[config.mk]
export PLATFORM = ihp-sg13g2
export DESIGN_NAME = dm_arbiter
export DESIGN_NICKNAME = d
export VERILOG_FILES = /design/src/rtl/dm_arbiter.sv
export SDC_FILE = /design/constraint.sdc
export NUM_CORES = 1
export LEC_CHECK = 0
export BUFFER_PORTS_ARGS = -buffer_cell sg13g2_buf_2
export CAP_MARGIN = 40
export CORE_UTILIZATION = 52
export CTS_CLUSTER_DIAMETER = 100
export DETAILED_ROUTE_END_ITERATION = 16
export GPL_ROUTABILITY_DRIVEN = 0
export PLACE_DENSITY = 0.83
export RECOVER_POWER = 100
export SLEW_MARGIN = 20
export SYNTH_ARGS = -nofsm -noshare
export SYNTH_HDL_FRONTEND = slang
export SYNTH_SLANG_ARGS = --single-unit
[constraint.sdc]
create_clock -name clk -period 2.4 [get_ports clk]
set_clock_uncertainty 0.2 [all_clocks]
set_input_delay 0.48 -clock clk [delete_from_list [all_inputs] [get_ports clk]]
set_output_delay 0.48 -clock clk [all_outputs]
set_load 0.05 [all_outputs]
[src/rtl/dm_arbiter.sv]
// ============================================================================
// Module   : dm_arbiter
// Purpose  : Round-robin arbiter for single-port data memory: port A single-beat
//            CPU access, port B bursts (up to MAX_BURST beats) from DMA/loader.
// Options  : DM_ARB_PERF_EN adds saturating beat/wait performance counters.
// Revision : 1.0 - initial release
// ============================================================================
`default_nettype none

module dm_arbiter #(
  parameter int DW          = 32,
  parameter int AW          = 32,
  parameter int DEPTH_WORDS = 128,
  parameter int MAX_BURST   = 8,
  parameter int LW          = $clog2(MAX_BURST)
) (
  input  logic          clk,
  input  logic          rst,
  input  logic          a_req,
  input  logic          a_we,
  input  logic [AW-1:0] a_addr,
  input  logic [DW-1:0] a_wdata,
  output logic          a_gnt,
  output logic [DW-1:0] a_rdata,
  output logic          a_valid,
  input  logic          b_req,
  input  logic          b_we,
  input  logic [AW-1:0] b_addr,
  input  logic [LW-1:0] b_len,
  input  logic [DW-1:0] b_wdata,
  output logic          b_gnt,
  output logic [DW-1:0] b_rdata,
  output logic          b_valid,
  output logic          b_done,
  output logic          err,
  output logic [AW-1:0] dm_addr,
  output logic [DW-1:0] dm_wdata,
  output logic          MemWrite,
  input  logic [DW-1:0] dm_rdata
`ifdef DM_ARB_PERF_EN
  ,
  output logic [31:0]   perf_a_beats,
  output logic [31:0]   perf_b_beats,
  output logic [31:0]   perf_a_wait
`endif
);

  typedef enum logic [1:0] {
    ST_IDLE    = 2'd0,
    ST_SERVE_A = 2'd1,
    ST_SERVE_B = 2'd2
  } state_t;

  state_t        state_q, state_d;
  logic          rr_b_q, rr_b_d;
  logic [AW-1:0] base_q;
  logic [LW-1:0] len_q;
  logic [LW-1:0] beat_q;
  logic          we_b_q;
  logic [DW-1:0] a_rdata_q, b_rdata_q;
  logic          a_valid_q, b_valid_q, err_q;

  logic [AW:0]   beat_addr;
  logic          beat_we;
  logic          oor;
  logic          arb;
  logic          a_eff, b_eff;

  always_comb begin
    state_d   = state_q;
    rr_b_d    = rr_b_q;
    a_gnt     = 1'b0;
    b_gnt     = 1'b0;
    b_done    = 1'b0;
    dm_wdata  = '0;
    beat_addr = '0;
    beat_we   = 1'b0;
    arb       = 1'b0;
    a_eff     = 1'b0;
    b_eff     = 1'b0;
    case (state_q)
      ST_IDLE: begin
        arb   = 1'b1;
        a_eff = a_req;
        b_eff = b_req;
      end
      ST_SERVE_A: begin
        a_gnt     = 1'b1;
        beat_addr = {1'b0, a_addr};
        dm_wdata  = a_wdata;
        beat_we   = a_we;
        arb       = 1'b1;
        b_eff     = b_req;
        rr_b_d    = 1'b1;
      end
      ST_SERVE_B: begin
        b_gnt     = 1'b1;
        beat_addr = {1'b0, base_q} + (AW+1)'(beat_q);
        dm_wdata  = b_wdata;
        beat_we   = we_b_q;
        b_done    = (beat_q == len_q);
        if (b_done) begin
          arb    = 1'b1;
          a_eff  = a_req;
          rr_b_d = 1'b0;
        end
      end
      default: state_d = ST_IDLE;
    endcase

    // The port in its final beat still shows req this cycle; it is masked above.
    if (arb) begin
      if (a_eff && (!b_eff || !rr_b_d)) state_d = ST_SERVE_A;
      else if (b_eff)                   state_d = ST_SERVE_B;
      else                              state_d = ST_IDLE;
    end

    oor      = (state_q != ST_IDLE) && (beat_addr >= (AW+1)'(DEPTH_WORDS));
    dm_addr  = beat_addr[AW-1:0];
    MemWrite = beat_we && !oor && !rst;
  end

  always_ff @(posedge clk) begin
    if (rst) begin
      state_q   <= ST_IDLE;
      rr_b_q    <= 1'b0;
      base_q    <= '0;
      len_q     <= '0;
      beat_q    <= '0;
      we_b_q    <= 1'b0;
      a_rdata_q <= '0;
      b_rdata_q <= '0;
      a_valid_q <= 1'b0;
      b_valid_q <= 1'b0;
      err_q     <= 1'b0;
    end else begin
      state_q <= state_d;
      rr_b_q  <= rr_b_d;
      if (state_d == ST_SERVE_B && state_q != ST_SERVE_B) begin
        base_q <= b_addr;
        len_q  <= b_len;
        we_b_q <= b_we;
        beat_q <= '0;
      end else if (state_q == ST_SERVE_B) begin
        beat_q <= beat_q + LW'(1);
      end
      a_valid_q <= a_gnt && !a_we;
      if (a_gnt && !a_we) a_rdata_q <= oor ? '0 : dm_rdata;
      b_valid_q <= b_gnt && !we_b_q;
      if (b_gnt && !we_b_q) b_rdata_q <= oor ? '0 : dm_rdata;
      err_q <= oor;
    end
  end

  assign a_rdata = a_rdata_q;
  assign a_valid = a_valid_q;
  assign b_rdata = b_rdata_q;
  assign b_valid = b_valid_q;
  assign err     = err_q;

`ifdef DM_ARB_PERF_EN
  logic [31:0] perf_a_beats_q, perf_b_beats_q, perf_a_wait_q;

  always_ff @(posedge clk) begin
    if (rst) begin
      perf_a_beats_q <= '0;
      perf_b_beats_q <= '0;
      perf_a_wait_q  <= '0;
    end else begin
      if (a_gnt && perf_a_beats_q != '1)            perf_a_beats_q <= perf_a_beats_q + 32'd1;
      if (b_gnt && perf_b_beats_q != '1)            perf_b_beats_q <= perf_b_beats_q + 32'd1;
      if (a_req && !a_gnt && perf_a_wait_q != '1)   perf_a_wait_q  <= perf_a_wait_q + 32'd1;
    end
  end

  assign perf_a_beats = perf_a_beats_q;
  assign perf_b_beats = perf_b_beats_q;
  assign perf_a_wait  = perf_a_wait_q;
`endif

endmodule

`default_nettype wire

[ihp-sg13g2_excerpts/config.mk]
# From ihp-sg13g2/config.mk (excerpt)
# A value set with ?= is a default, which the design's own settings replace.
export DONT_USE_CELLS += \
sg13g2_lgcp_1 \
sg13g2_sighold \
sg13g2_slgcp_1 \
sg13g2_dfrbp_2
export MIN_ROUTING_LAYER    ?= Metal2
export MAX_ROUTING_LAYER    ?= Metal5
[ihp-sg13g2_excerpts/tech.lef]
# From ihp-sg13g2/lef/sg13g2_tech.lef (excerpt)
LAYER Metal1
  TYPE ROUTING ;
  DIRECTION HORIZONTAL ;
  PITCH 0.42 ;
  WIDTH 0.16 ;
END Metal1
LAYER Metal2
  TYPE ROUTING ;
  DIRECTION VERTICAL ;
  PITCH 0.48 ;
  WIDTH 0.20 ;
END Metal2
LAYER Metal3
  TYPE ROUTING ;
  DIRECTION HORIZONTAL ;
  PITCH 0.42 ;
  WIDTH 0.20 ;
END Metal3
LAYER Metal4
  TYPE ROUTING ;
  DIRECTION VERTICAL ;
  PITCH 0.48 ;
  WIDTH 0.20 ;
END Metal4
LAYER Metal5
  TYPE ROUTING ;
  DIRECTION HORIZONTAL ;
  PITCH 0.42 ;
  WIDTH 0.20 ;
END Metal5
# From ihp-sg13g2/lef/sg13g2_stdcell.lef (excerpt)
SITE CoreSite
  CLASS CORE ;
  SIZE 0.48 BY 3.78 ;
END CoreSite
[ihp-sg13g2_excerpts/setRC.tcl]
# From ihp-sg13g2/setRC.tcl (excerpt)
# Resistance in kohm and capacitance in pF, per um of wire. Final timing uses extracted values instead.
set_layer_rc -layer Metal2 -resistance 2.53519E-03 -capacitance 1.69121E-04
set_layer_rc -layer Metal3 -resistance 1.54329E-03 -capacitance 1.82832E-04
set_layer_rc -layer Metal4 -resistance 6.31424E-04 -capacitance 1.66454E-04
set_layer_rc -layer Metal5 -resistance 6.84051E-04 -capacitance 8.57431E-05
set_wire_rc -signal -resistance 2.07259E-03 -capacitance 1.73072E-04
set_wire_rc -clock -resistance 2.48603E-03 -capacitance 1.44812E-04
[ihp-sg13g2_excerpts/cells.lib]
/* An excerpt, not the whole library; the values are those that the flow read. Cells: for some kinds
   of gate, the type with the most instances after synthesis of run 1. It also covers part of the
   worst setup path after synthesis of run 1. Some of that path's arcs have their delay table, in
   full. Further tables are examples, with their first few index points only. Everything else is
   left out. */
/* ihp-sg13g2/lib/sg13g2_stdcell_typ_1p20V_25C.lib */
library (sg13g2_stdcell_typ_1p20V_25C) {
  delay_model : table_lookup;
  capacitive_load_unit (1,pf);
  leakage_power_unit : "1pW";
  time_unit : "1ns";
  voltage_unit : "1V";
  nom_temperature : 25;
  nom_voltage : 1.2;
  operating_conditions (sg13g2_stdcell_typ_1p20V_25C) {
    process : 1;
    temperature : 25;
    voltage : 1.2;
  }
  power_lut_template (POWER_7x7ds1) {
    variable_1 : input_transition_time;
    variable_2 : total_output_net_capacitance;
  }
  lu_table_template (TIMING_DELAY_7x7ds1) {
    variable_1 : input_net_transition;
    variable_2 : total_output_net_capacitance;
  }
  power_lut_template (passive_POWER_7x1ds1) {
    variable_1 : input_transition_time;
  }
  cell (sg13g2_buf_4) {
    area : 14.5152;
    pin (X) {
      direction : "output";
      function : "A";
      timing () {
        related_pin : "A";
        timing_sense : positive_unate;
        timing_type : combinational;
        cell_fall (TIMING_DELAY_7x7ds1) {
          index_1 ("0.0186, 0.0966, 0.174, 0.3294, 0.6408, 1.263, 2.5074");
          index_2 ("0.001, 0.0936, 0.156, 0.2592, 0.432, 0.72, 1.2");
          values ( \
            "0.0624446, 0.126646, 0.162059, 0.219971, 0.3164, 0.47678, 0.744084", \
            "0.0998451, 0.165055, 0.200625, 0.258456, 0.354944, 0.515315, 0.782426", \
            "0.124525, 0.191821, 0.227359, 0.285247, 0.381483, 0.541902, 0.809068", \
            "0.159644, 0.231784, 0.267445, 0.325087, 0.421314, 0.581694, 0.848629", \
            "0.206049, 0.287523, 0.324136, 0.381138, 0.476863, 0.636349, 0.903047", \
            "0.260422, 0.356317, 0.393672, 0.451581, 0.546171, 0.704788, 0.970741", \
            "0.316414, 0.433542, 0.476436, 0.536923, 0.632485, 0.792146, 1.05667" \
          );
        }
      }
    }
    pin (A) {
      direction : "input";
      capacitance : 0.00370215;
    }
  }
  cell (sg13g2_dfrbpq_1) {
    area : 48.9888;
    cell_leakage_power : 510.516;
    pin (Q) {
      direction : "output";
      function : "IQ";
    }
    pin (CLK) {
      direction : "input";
      capacitance : 0.00276968;
      internal_power () {
        rise_power (passive_POWER_7x1ds1) {
          index_1 ("0.0186, 0.0966");
          values ( \
            "0.0110468, 0.0106605" \
          );
        }
      }
    }
    pin (D) {
      direction : "input";
      capacitance : 0.00141962;
    }
    pin (RESET_B) {
      direction : "input";
      capacitance : 0.00508666;
    }
    ff (IQ,IQN) {
      clear : "RESET_B'";
      clocked_on : "CLK";
      next_state : "D";
    }
  }
  cell (sg13g2_inv_1) {
    area : 5.4432;
    cell_leakage_power : 63.0032;
    pin (Y) {
      direction : "output";
      function : "!(A)";
    }
    pin (A) {
      direction : "input";
      capacitance : 0.00286745;
    }
  }
  cell (sg13g2_nand2_1) {
    area : 7.2576;
    cell_leakage_power : 81.2456;
    pin (Y) {
      direction : "output";
      function : "!(A*B)";
      internal_power () {
        related_pin : "B";
        rise_power (POWER_7x7ds1) {
          index_1 ("0.0186, 0.0966");
          index_2 ("0.001, 0.0234, 0.039");
          values ( \
            "0.00191815, 0.00206323, 0.00203896", \
            "0.00176814, 0.00192937, 0.00193448" \
          );
        }
      }
    }
    pin (A) {
      direction : "input";
      capacitance : 0.00288593;
    }
    pin (B) {
      direction : "input";
      capacitance : 0.00297812;
    }
  }
  cell (sg13g2_nand4_1) {
    area : 10.8864;
    pin (Y) {
      direction : "output";
      function : "!(A*B*C*D)";
      timing () {
        related_pin : "D";
        timing_sense : negative_unate;
        timing_type : combinational;
        cell_fall (TIMING_DELAY_7x7ds1) {
          index_1 ("0.0186, 0.0966, 0.174, 0.3294, 0.6408, 1.263, 2.5074");
          index_2 ("0.001, 0.0234, 0.039, 0.0648, 0.108, 0.18, 0.3");
          values ( \
            "0.0829563, 0.26089, 0.383439, 0.585524, 0.924268, 1.4886, 2.429", \
            "0.108794, 0.289985, 0.412895, 0.615797, 0.954387, 1.51909, 2.45905", \
            "0.1265, 0.313436, 0.436884, 0.639755, 0.978807, 1.54337, 2.48389", \
            "0.15249, 0.354015, 0.480567, 0.684932, 1.02435, 1.58912, 2.53059", \
            "0.187634, 0.422377, 0.557601, 0.77073, 1.11463, 1.68012, 2.62139", \
            "0.228723, 0.531543, 0.685669, 0.918641, 1.28188, 1.86062, 2.80524", \
            "0.284925, 0.693449, 0.885356, 1.15815, 1.56272, 2.18255, 3.1595" \
          );
        }
      }
    }
    pin (A) {
      direction : "input";
      capacitance : 0.00287103;
    }
    pin (B) {
      direction : "input";
      capacitance : 0.00301034;
    }
    pin (C) {
      direction : "input";
      capacitance : 0.00302907;
    }
    pin (D) {
      direction : "input";
      capacitance : 0.00299934;
    }
  }
  cell (sg13g2_nor3_1) {
    area : 9.072;
    cell_leakage_power : 95.0841;
    pin (Y) {
      direction : "output";
      function : "!(A+B+C)";
    }
    pin (A) {
      direction : "input";
      capacitance : 0.00301098;
    }
    pin (B) {
      direction : "input";
      capacitance : 0.00302226;
    }
    pin (C) {
      direction : "input";
      capacitance : 0.00289876;
    }
  }
  cell (sg13g2_o21ai_1) {
    area : 9.072;
    cell_leakage_power : 126.64;
    pin (Y) {
      direction : "output";
      function : "!((A1+A2)*B1)";
    }
    pin (A1) {
      direction : "input";
      capacitance : 0.00337155;
    }
    pin (A2) {
      direction : "input";
      capacitance : 0.0033406;
    }
    pin (B1) {
      direction : "input";
      capacitance : 0.00320963;
    }
  }
}
* After elaboration in Yosys (flattened, before gate mapping)
Cells that the tools add are included.
** Word-level totals
- Bits in read-only memories :: 0
- Memory bits (writable) :: 0
- Word-level logic and storage cells :: 56
- Memories :: 0
- Bits of input ports :: 169
- Bits in latches :: 0
- Register bits :: 109
** Operators by class
- Multiply operators :: 0
- Shifts and indexed selects :: 0
- Reduce and logical (&&, ||, !) cells :: 19
- Bitwise operators :: 0
- Add/sub/neg operators :: 2
- Divide/modulo/power cells :: 0
- Order comparisons :: 1
- Mux-type cells :: 18
- Equal/unequal tests :: 5
** Operators with widths (number)
- one-hot mux 33 bit (2 select lines) :: 1
- one-hot mux 32 bit (2 select lines) :: 1
- adder 32 x 3 -> 33 bit :: 1
- >= comparator 33 x 8 -> 1 bit, second input constant :: 1
- 2-to-1 mux 32 bit :: 1
- 2-to-1 mux 2 bit :: 4
- one-hot mux 1 bit (2 select lines) :: 4
- logical AND 1 bit :: 7
- 2-to-1 mux 1 bit :: 7
- logical NOT 1 bit :: 6
- equality test 2 bit, second input constant :: 2
- OR reduction 2 bit :: 2
- adder 3 x 1 -> 3 bit, second input constant :: 1
- equality test 3 bit :: 1
- OR reduction 3 bit :: 1
- equality test 2 x 1 -> 1 bit, second input constant :: 1
- logical NOT 2 bit :: 1
- != test 2 bit, second input constant :: 1
- nonzero test 2 bit :: 1
- logical OR 1 bit :: 1

* Logic depth before layout (Yosys ltp)
Gate-level depths: netlist of run 1.
- Word-level depth :: 11
- Mapped depth :: 14
- Mapped depth without buffers :: 9

* Least setup slack after synthesis of run 1
No wires, ideal clock.
- Path type :: register to output
- From :: register base_q[11]
- To :: output MemWrite
- Stages on the path, launching flop included :: 12
- Path slack :: -241 ps
- Required time :: 1720 ps
- Arrival :: 1961 ps
- Cells stage by stage :: dfrbpq_1 -> buf_8 -> nand3_1 -> nor2_1 -> nand4_1 -> buf_4 -> o21ai_1 -> nand3_1 -> nor3_2 -> buf_8 -> nor2b_1 -> and3_1
** Between the ends
- Cells in the longest elaborated chain, start to end :: 7
** RTL lines
- start: declaration :: line 56 : logic [AW-1:0] base_q;
- start signal: assignment :: line 140 : base_q <= b_addr;
- adder 32 x 3 -> 33 bit :: line 98 : beat_addr = {1'b0, base_q} + (AW+1)'(beat_q);
- one-hot mux 33 bit (2 select lines) :: line 81 : case (state_q)
- via dm_addr[29] :: line 36 : output logic [AW-1:0] dm_addr,
- >= comparator 33 x 8 -> 1 bit :: line 118 : oor = (state_q != ST_IDLE) && (beat_addr >= (AW+1)'(DEPTH_WORDS));
- logical AND 1 bit :: line 118
- logical NOT 1 bit :: line 120 : MemWrite = beat_we && !oor && !rst;
- logical AND 1 bit (2 in series) :: line 120
- end: declaration :: line 38 : output logic MemWrite,
The timed path passes the listed nets, and every way through them passes these cells.

* Final worst setup path of run 1
- From :: register base_q[19]
- To :: output MemWrite
** Between the ends
- Cells in the longest elaborated chain, start to end :: 7
** RTL lines (line)
- adder 32 x 3 -> 33 bit :: 98
- one-hot mux 33 bit (2 select lines) :: 81
- >= comparator 33 x 8 -> 1 bit :: 118
- logical AND 1 bit :: 118
- logical NOT 1 bit :: 120
- logical AND 1 bit (2 in series) :: 120
Every way passes these cells.

* Cells and area after synthesis of run 1, for the excerpt's cell types
** Instances and area
- nand2_1 :: number 230, area of all instances 1669.2 sq um
- dfrbpq_1 :: number 109, area of all instances 5339.8 sq um
- o21ai_1 :: number 86, area of all instances 780.2 sq um
- nor3_1 :: number 75, area of all instances 680.4 sq um
- inv_1 :: number 57, area of all instances 310.3 sq um
- buf_4 :: number 20, area of all instances 290.3 sq um
- nand4_1 :: number 17, area of all instances 185.1 sq um
- types not in the excerpt (25) :: number 343, area of all instances 3688.6 sq um
- all cells :: number 937, area of all instances 12943.9 sq um

* Slew, load and delay along the worst setup path after synthesis of run 1
No wires, ideal clock.
** Launch
- Path type :: register to output
- Launch clock arrival :: 0.0000 ns
** Arc by arc
- dfrbpq_1 :: pins CLK->Q, transitions rise->rise, slew at the input 0.0000 ns, fanout 1, load 0.0087 pF, cell delay 0.1698 ns
- buf_8 :: pins A->X, transitions rise->rise, slew at the input 0.0467 ns, fanout 8, load 0.0267 pF, cell delay 0.0796 ns
- nand3_1 :: pins C->Y, transitions rise->fall, slew at the input 0.0280 ns, fanout 4, load 0.0142 pF, cell delay 0.1404 ns
- nor2_1 :: pins A->Y, transitions fall->rise, slew at the input 0.1390 ns, fanout 3, load 0.0088 pF, cell delay 0.1236 ns
- nand4_1 :: pins D->Y, transitions rise->fall, slew at the input 0.1012 ns, fanout 1, load 0.0036 pF, cell delay 0.1305 ns
- buf_4 :: pins A->X, transitions fall->fall, slew at the input 0.0846 ns, fanout 9, load 0.0300 pF, cell delay 0.1144 ns
- o21ai_1 :: pins A1->Y, transitions fall->rise, slew at the input 0.0393 ns, fanout 1, load 0.0031 pF, cell delay 0.0893 ns
- nand3_1 :: pins B->Y, transitions rise->fall, slew at the input 0.0810 ns, fanout 2, load 0.0558 pF, cell delay 0.4099 ns
- nor3_2 :: pins A->Y, transitions fall->rise, slew at the input 0.4673 ns, fanout 2, load 0.0114 pF, cell delay 0.1952 ns
- buf_8 :: pins A->X, transitions rise->rise, slew at the input 0.1591 ns, fanout 10, load 0.0333 pF, cell delay 0.1266 ns
- nor2b_1 :: pins B_N->Y, transitions rise->rise, slew at the input 0.0362 ns, fanout 2, load 0.0056 pF, cell delay 0.1068 ns
- and3_1 :: pins B->X, transitions rise->rise, slew at the input 0.0834 ns, fanout 1, load 0.0500 pF, cell delay 0.2754 ns
** End of the path
- Arrival :: 1.9614 ns
- Required time :: 1.7200 ns
- Path slack :: -0.2414 ns

==> results.cfg, run 1 <==
[status]
status = finished, violations left
violations = max-fanout violations, negative setup slack

[grt]
grt-ovfl-total = 0
grt_max_degree = 17
grt_pass1_vias = 8066
grt_first_pass_wirelength_mm = 54.7
antenna_found_initial = 0
grt_usage_pct = 12.9

[yosys]
yosys_register_bits = 109
synth_comb_area_leader = simple AND/OR/NAND/NOR gates
yosysTopAreaCell = dfrbpq_1
ys_top_cells_by_area = dfrbpq_1, nand2_1, o21ai_1
avgSynthCellArea_um2 = 13.8
synth_compound_area_share_pct = 13.8
synthCells = 937
synth_xor_area_share_pct = 3.92
synthMuxAreaShare_pct = 0.421
syn-cell-area_um2 = 12900
yosysWarnings = 1
synth_top_area_share_pct = 41.3
synth_cell_types = 32
synthSimpleGateAreaFrac_pct = 29.4
ys_seq_area_share_pct = 41.3

[drt]
vias_per_cell = 5.68
drt_first_pass_iters = 4
wl_metal3_mm = 15.0
wl_metal2_mm = 20.5
vias = 8407
routed_wl_mm = 37.9
wl_metal4_mm = 2.43
dr.max_layer_used = Metal5
ant_nets = 0
post-route-drc-count = 0
wl_per_cell_um = 25.6
drt_iter0_drc = 598

[clocking]
clkTransAtPathRegs_ps = 30
cts_root_buffer = buf_8
cts_tree = built
cts_max_path_buffers = 2
cts_buffers = 17
clock_latency_ps = 300
cts.sinks = 109
htreeDepth = 4
holdBufCountCts = 0

[worst_setup_path]
crit_buf_inv = 3
rr_startpoint = base_q[19]
path_max_fanout = 3
path_class = reg2out
rrSetupSlack_ps = 60
worstReg2RegEnd = a_rdata[2]
cp-end-kind = primary output
path_cells = nand3_1 > buf_1 > nor3_2 > nand4_1 > buf_2 > xnor2_1 > o21ai_1 > o21ai_1 > and3_1 > and3_2 > buf_8
reg2reg_depth = 14
arrival_ps = 2000
crit_path_frequent_cell = o21ai_1
crit_end = MemWrite
cp-start-kind = flop
cp_slowest_cell = nand4_1
crit_required_ps = 1720
cp.depth = 11
cp_top_family = simple AND/OR/NAND/NOR gates
max_stage_delay_ps = 210
cp-startpoint = base_q[19]

[finish]
n_antenna_cell = 0
final_nets = 1649
drive_above_1_share_pct = 25.1
syn_to_final_growth_pct = 43.0
post-route-util_pct = 75.9

[placed_design]
dp_hpwl_mm = 30.3
port_buffers = 303

[power_and_ir_drop]
pwr-share-clk_pct = 29.4
p_switching_w = 0.00121
finalPower_w = 0.00518
p_comb_share_pct = 20.7
vdd_drop_max_uv = 9400
powerDensity_nw_per_um2 = 280
p_int_w = 0.00398
p_leak_nw = 500
swShare_pct = 23.3
pwr-share-seq_pct = 49.9

[timing]
worst_slew_pin_slew_ps = 504
setup_viol = 8
max_freq_mhz = 373
fin_crit_sh_pct = 112
rsz0062_at_grt = yes
slew_headroom_pct = 79.9
slew_viol_final = 0
hold_viol = 0
finalWorstPathRequiredPeriod_ps = 2680
drv_fanout = 1
setup_ws_ps = -279

[job]
cap_violations = 0

[die]
rows = 41
die_h_um = 193
dieArea_um2 = 37200
taps = 0
die_w_um = 193
core_area_um2 = 24400
initial_utilization_pct = 53.1
ioPinCount = 304

[min_path]
min_path_type = reg2reg
==> logic make-up after synthesis <==
group                  count (synthesis)
XOR/XNOR                              35
multiplexers                           3
other                                  1
AND/OR/NAND/NOR                      451
flip-flops                           109
AO/OA/AOI/OAI                        184
buffers and inverters                154
==> area by class of cell <==
type	instances	area [µm²]
clock inverters	3	16.3
flip-flops and latches	109	5350
tie cells	109	791
repair buffers	513	4870
fillers	1116	5880
inverters	57	314
clock buffers	17	749
multi-input cells	673	6430
==> per-layer routing <==
metal	GRT usage (%)	vias up
Metal3	18.7	367
Metal5	0	-
Metal2	34.0	3854
Metal1	-	4184
Metal4	0.611	2
==> worst min-delay path: stages (launching register included) <==
cell and delay (ps):
dfrbpq_1 170, nand2_1 30, o21ai_1 40
==> stage by stage <==
step | setup WS [ps] | instance area [µm²] | instances | TNS, ps | hold WS [ps]
floorplan | -157 | 13800 | 1045 | -157 | 85.5
global placement | -44.5 | 16600 | 1423 | -44.5 | 70.8
detailed placement | -46.1 | 16600 | 1423 | -46.1 | 74.7
CTS | -232 | 17700 | 1465 | -384 | 83.9
global route | -389 | 18500 | 1481 | -3680 | 92.0
finish | -279 | 18500 | 1481 | -620 | 79.4
==> cell usage in the layout (no fill, tap or decap), types with 9 or more instances in the layout <==
cell and n:
a21oi_1 42, a22oi_1 50, and2_1 12, buf_1 213
buf_16 20, buf_2 254, buf_4 17, buf_8 26
dfrbpq_1 106, inv_1 58, nand2_1 227, nand2b_1 38
nand3_1 20, nand4_1 17, nor2_1 14, nor3_1 43
nor3_2 36, nor4_1 9, o21ai_1 86, tiehi 109
xnor2_1 19, xor2_1 16
==> flip-flops by register name, indices dropped and copies added, names as in the netlist <==
name / cells
beat_q: 3
state_q: 2
b_rdata: 32
we_b_q: 1
a_rdata: 32
rr_b_q: 1
base_q: 32
len_q: 3
err: 1
a_valid: 1
b_valid: 1
==> power groups by stage <==
stage / clock network, W / registers (W) / logic, W
2_1_floorplan: 0 / 0.00266 / 0.000592
3_3_place_gp: 0 / 0.00261 / 0.000891
3_5_place_dp: 0 / 0.00261 / 0.000902
4_1_cts: 0.00154 / 0.00259 / 0.000923
5_1_grt: 0.00160 / 0.00259 / 0.00115
6_report: 0.00152 / 0.00259 / 0.00107
==> cell usage after synthesis <==
cell type and instances:
buf_2 8, nand2_2 1, nand2_1 230, mux2_1 3
inv_1 57, or2_1 5, and3_1 5, nor4_1 11
buf_8 17, tiehi 1, nand2b_1 39, xor2_1 16
dfrbpq_1 109, or4_1 5, and4_1 2, a21oi_1 43
buf_4 20, and2_1 13, nand4_1 17, nor2_2 1
nand3_1 20, a21o_1 1, nor4_2 1, nor2b_1 7
o21ai_1 86, nor3_2 4, xnor2_1 19, nor2_1 15
a221oi_1 4, nor3_1 75, buf_1 52, a22oi_1 50
==> worst min path at each step <==
stage                     start     endpoint  slack (ps)  cells after the start
CTS                  b_rdata[8]   b_rdata[8]          80                      2
finish              a_rdata[19]  a_rdata[19]          80                      2
global route         a_rdata[1]   a_rdata[1]          90                      2
floorplan              len_q[0]     len_q[0]          90                      2
global placement    b_rdata[23]  b_rdata[23]          70                      2
detailed placement   b_rdata[8]   b_rdata[8]          70                      2
==> what timing repair did <==
action | in CTS | in global routing
setup endpoints to repair | 50 | 122
pin swaps | 29 | 68
cloned | 0 | 0
resized for setup | 34 | 136
setup buffers | 24 | 28
Note: power is estimated with default switching activity, not from simulation.
==> inputs of run 2 (changes only) <==
- CAP_MARGIN: 40 -> unset
- CORE_UTILIZATION: 52 -> 47
- PLACE_DENSITY: 0.83 -> 0.79
- clock period: 2.4 -> 2.3 ns (I/O delays scaled with it)
==> run 2 against run 1 <==
The flow still finishes with violations (max-fanout violations, negative setup slack). Cell count up 0.68%. Routed wire length up 5.1%. Clock power up 5%. Cell area up 2.8%. Die area up 8.7%. First-iteration DRC count up 10%. Critical path depth down 1. Sequential power up 4%. Combinational power up 10%. Largest power group unchanged.
==> results.cfg, run 2 (same netlist as run 1, synthesis figures left out) <==
[status]
status = finished, violations left
violations = max-fanout violations, negative setup slack

[placed_design]
placed_area_um2 = 16800
port_buffers = 303
dp_hpwl_mm = 30.4

[clocking]
cts_buffers = 17
cts_max_path_buffers = 2
cts_root_buffer = buf_8
htreeDepth = 4
holdBufCountCts = 0
cts.sinks = 109
cts_tree = built
clkTransAtPathRegs_ps = 30
clock_latency_ps = 300

[worst_setup_path]
path_class = reg2out
arrival_ps = 2100
crit_required_ps = 1640
cp-startpoint = base_q[5]
cp-end-kind = primary output
cp-start-kind = flop
rr_startpoint = base_q[5]
rrSetupSlack_ps = -120
reg2reg_depth = 18
path_max_fanout = 3

[power_and_ir_drop]
p_leak_nw = 635
powerDensity_nw_per_um2 = 288
vdd_drop_max_uv = 17800

[drt]
vias_per_cell = 5.76
drt_first_pass_iters = 5
wl_metal3_mm = 15.6
wl_per_cell_um = 26.7
wl_metal2_mm = 21.0
routed_wl_mm = 39.8
drt_iter0_drc = 659
wl_metal4_mm = 3.25
post-route-drc-count = 0
vias = 8583
ant_nets = 0

[timing]
rsz0062_at_grt = yes
hold_viol = 0
worst_slew_pin_slew_ps = 401
slew_headroom_pct = 84.0
setup_viol = 81
slew_viol_final = 0
fin_crit_sh_pct = 120
setup_ws_ps = -462
finalWorstPathRequiredPeriod_ps = 2760
max_freq_mhz = 362
setup-tns-final_ps = -6160
drv_fanout = 1

[grt]
grt_pass1_vias = 8136
grt_max_degree = 17
grt-ovfl-total = 0
grt_first_pass_wirelength_mm = 56.2
antenna_found_initial = 0
grt_usage_pct = 12.2

[min_path]
hold_depth = 2
hold_start = a_rdata[20]
min_path_type = reg2reg

[job]
cap_violations = 0

[die]
die_h_um = 201
ioPinCount = 304
rows = 43
dieArea_um2 = 40400
die_w_um = 201
taps = 0
initial_utilization_pct = 48.1
core_area_um2 = 26900

[finish]
n_antenna_cell = 0
final_common_cell = buf_2
syn_to_final_growth_pct = 47.0
final_nets = 1659
post-route-util_pct = 70.7
design_area_um2 = 19000
drive_above_1_share_pct = 27.0
final_cell_mix = buf_2, nand2_1, buf_1
run 2: cell types whose count changed in the layout (fill, tap and decap cells not counted), sizes merged:
cell  previous run  this run
buf            530       540
run 2: metrics by stage:
stage | power (W) | std cells | hold WS [ps] | worst slack [ps]
2_1_floorplan | 0.00339 | 1045 | 85.5 | -237
5_1_grt | 0.00565 | 1491 | 88.5 | -564
3_3_place_gp | 0.00368 | 1431 | 71.0 | -323
6_report | 0.00548 | 1491 | 79.8 | -462
3_5_place_dp | 0.00369 | 1431 | 75.0 | -317
4_1_cts | 0.00533 | 1484 | 84.1 | -307
run 2: report_power, final:
part / switching (W) / internal, W
sequential: 0.0000294 / 0.00267
clock: 0.000555 / 0.00105
combinational: 0.000702 / 0.000478
run 2: what timing repair did:
item / in CTS / in global routing
setup buffers: 44 / 27
gates resized for setup: 75 / 148
endpoints found under the setup margin: 79 / 112
pin swaps: 34 / 99
run 2: final cells by class:
cell class                 count  area, µm²
clock inverter                 3       16.3
timing repair buffer         523       5310
fill                        1288       7880
inverter                      57        314
multi-input combinational    673       6510
sequential                   109       5350
clock buffer                  17        749
tie                          109        791
run 2: worst paths after layout:
check                 to
max             MemWrite
min          a_rdata[20]
max reg2reg  b_rdata[30]
min reg2reg  a_rdata[20]
run 2: routing by layer:
metal	up-vias	GRT usage (%)	part of all wire, %
Metal5	-	0	0.030
Metal4	2	0.808	8.2
Metal3	457	17.7	39
Metal2	3919	32.0	53
Metal1	4205	-	-
run 2: critical path, cell delays in order (launching register included):
cell and delay (ps):
dfrbpq_1 190, nand3_1 170, buf_2 140, nor3_2 140, nand4_1 230, xnor2_1 180
a221oi_1 160, and4_1 180, and3_1 160, and3_2 150, buf_8 90
==> inputs of run 3 (changes only) <==
- CORE_UTILIZATION: 47 -> 52
- PLACE_DENSITY: 0.79 -> 0.83
- RECOVER_POWER: 100 -> 50
- REMOVE_ABC_BUFFERS: unset -> 1
- clock period: 2.3 -> 2.6 ns (I/O delays scaled with it)
==> run 3 against run 2 <==
The flow still finishes with violations (max-fanout violations, negative setup slack). Utilization up 2.0 points. Sequential share of layout area up 2.2 points. Cell area down 6.7%. Worst hold slack about the same. Non-clock buffer count down 20. Critical path depth up 1. Critical path type unchanged. Highest routed layer is now Metal4.
==> results.cfg, run 3 (same netlist as run 1, synthesis figures left out) <==
[worst_setup_path]
cp-end-kind = primary output
reg2reg_depth = 23
path_class = reg2out
rrSetupSlack_ps = -160
cp-start-kind = flop
crit_required_ps = 1880
path_max_fanout = 6
arrival_ps = 2050

[timing]
slew_headroom_pct = 84.2
finalWorstPathRequiredPeriod_ps = 2770
fin_crit_sh_pct = 107
rsz0062_at_grt = yes
worst_slew_pin_slew_ps = 396
slew_viol_final = 0
setup-tns-final_ps = -361
max_freq_mhz = 361
setup_ws_ps = -173
hold_viol = 0
setup_viol = 3
drv_fanout = 1

[grt]
grt_first_pass_wirelength_mm = 53.4
grt-ovfl-total = 0
grt_pass1_vias = 7820
grt_usage_pct = 12.5
antenna_found_initial = 0
grt_max_degree = 17

[drt]
vias = 8078
ant_nets = 0
drt_first_pass_iters = 4
drt_iter0_drc = 716
post-route-drc-count = 0
routed_wl_mm = 36.8
wl_per_cell_um = 25.0
vias_per_cell = 5.49

[clocking]
cts_tree = built
clock_latency_ps = 300
htreeDepth = 4
cts_root_buffer = buf_8
cts_max_path_buffers = 2
cts.sinks = 109
clkTransAtPathRegs_ps = 30
cts_buffers = 17

[placed_design]
placed_area_um2 = 16300
dp_hpwl_mm = 29.2
port_buffers = 303

[power_and_ir_drop]
vdd_drop_max_uv = 10500
p_leak_nw = 517
powerDensity_nw_per_um2 = 265

[die]
dieArea_um2 = 37200
taps = 0
initial_utilization_pct = 53.1
die_h_um = 193
rows = 41
die_w_um = 193
core_area_um2 = 24400
ioPinCount = 304

[status]
status = finished, violations left
violations = max-fanout violations, negative setup slack

[job]
cap_violations = 0

[finish]
final_cell_mix = buf_2, buf_1, nand2_1
final_common_cell = buf_2
drive_above_1_share_pct = 22.2
syn_to_final_growth_pct = 37.1
n_antenna_cell = 0
design_area_um2 = 17800
final_nets = 1639

[min_path]
hold_depth = 2
min_path_type = reg2reg
run 3: cell count changes in the layout (fill, tap and decap cells not counted), sizes merged:
cell	delta
buf	-20
run 3: per-stage QoR:
step	instances	hold WS (ps)	utilization [%]	total power, W	setup WS, ps
finish	1471	79.3	72.8	0.00471	-173
global route	1471	94.8	72.8	0.00486	-343
CTS	1437	84.8	71.5	0.00467	-83.8
detailed placement	1374	76.5	66.7	0.00323	89.0
global placement	1374	70.6	66.7	0.00322	121
floorplan	948	79.0	-	0.00287	-1710
run 3: layout make-up:
cell class                      count  area (µm²)
Clock buffer                       17         749
Clock inverter                      3        16.3
Fill cell                        1223        6650
Inverter                           57         314
Multi-Input combinational cell    673        6190
Sequential cell                   109        5370
Tie cell                          109         791
Timing Repair Buffer              503        4320
run 3: per-layer routing:
metal   GRT usage (%)  wire [µm]
Metal2           31.1      18600
Metal3           19.4      15900
Metal4          0.719       2260
Metal5              0          0
run 3: repair_timing:
item | in CTS | in global routing
hold buffers | 0 | 0
setup endpoints to repair | 16 | 95
pin swaps | 14 | 39
setup buffers | 43 | 49
resized for setup | 25 | 45
run 3: path summary, 6_finish.rpt:
check / startpoint / to
worst max-delay path: base_q[7] / MemWrite
worst min-delay path: b_rdata[1] / b_rdata[1]
worst max register to register: base_q[7] / err
worst min register to register: b_rdata[1] / b_rdata[1]
run 3: critical path: stages, from the launching register on:
cell and delay [ps]:
dfrbpq_2 210, nand3_1 110, buf_4 120, nor2_2 90, nand4_1 150, buf_2 150, mux2_1 150, nand4_1 180
nor4_2 150, and3_1 190, and3_1 140, buf_8 100
run 3: report_power, final:
part           total (W)  internal, W  switching [W]
logic           0.000914     0.000330       0.000583
registers        0.00240      0.00237      0.0000320
clock network    0.00140     0.000925       0.000473
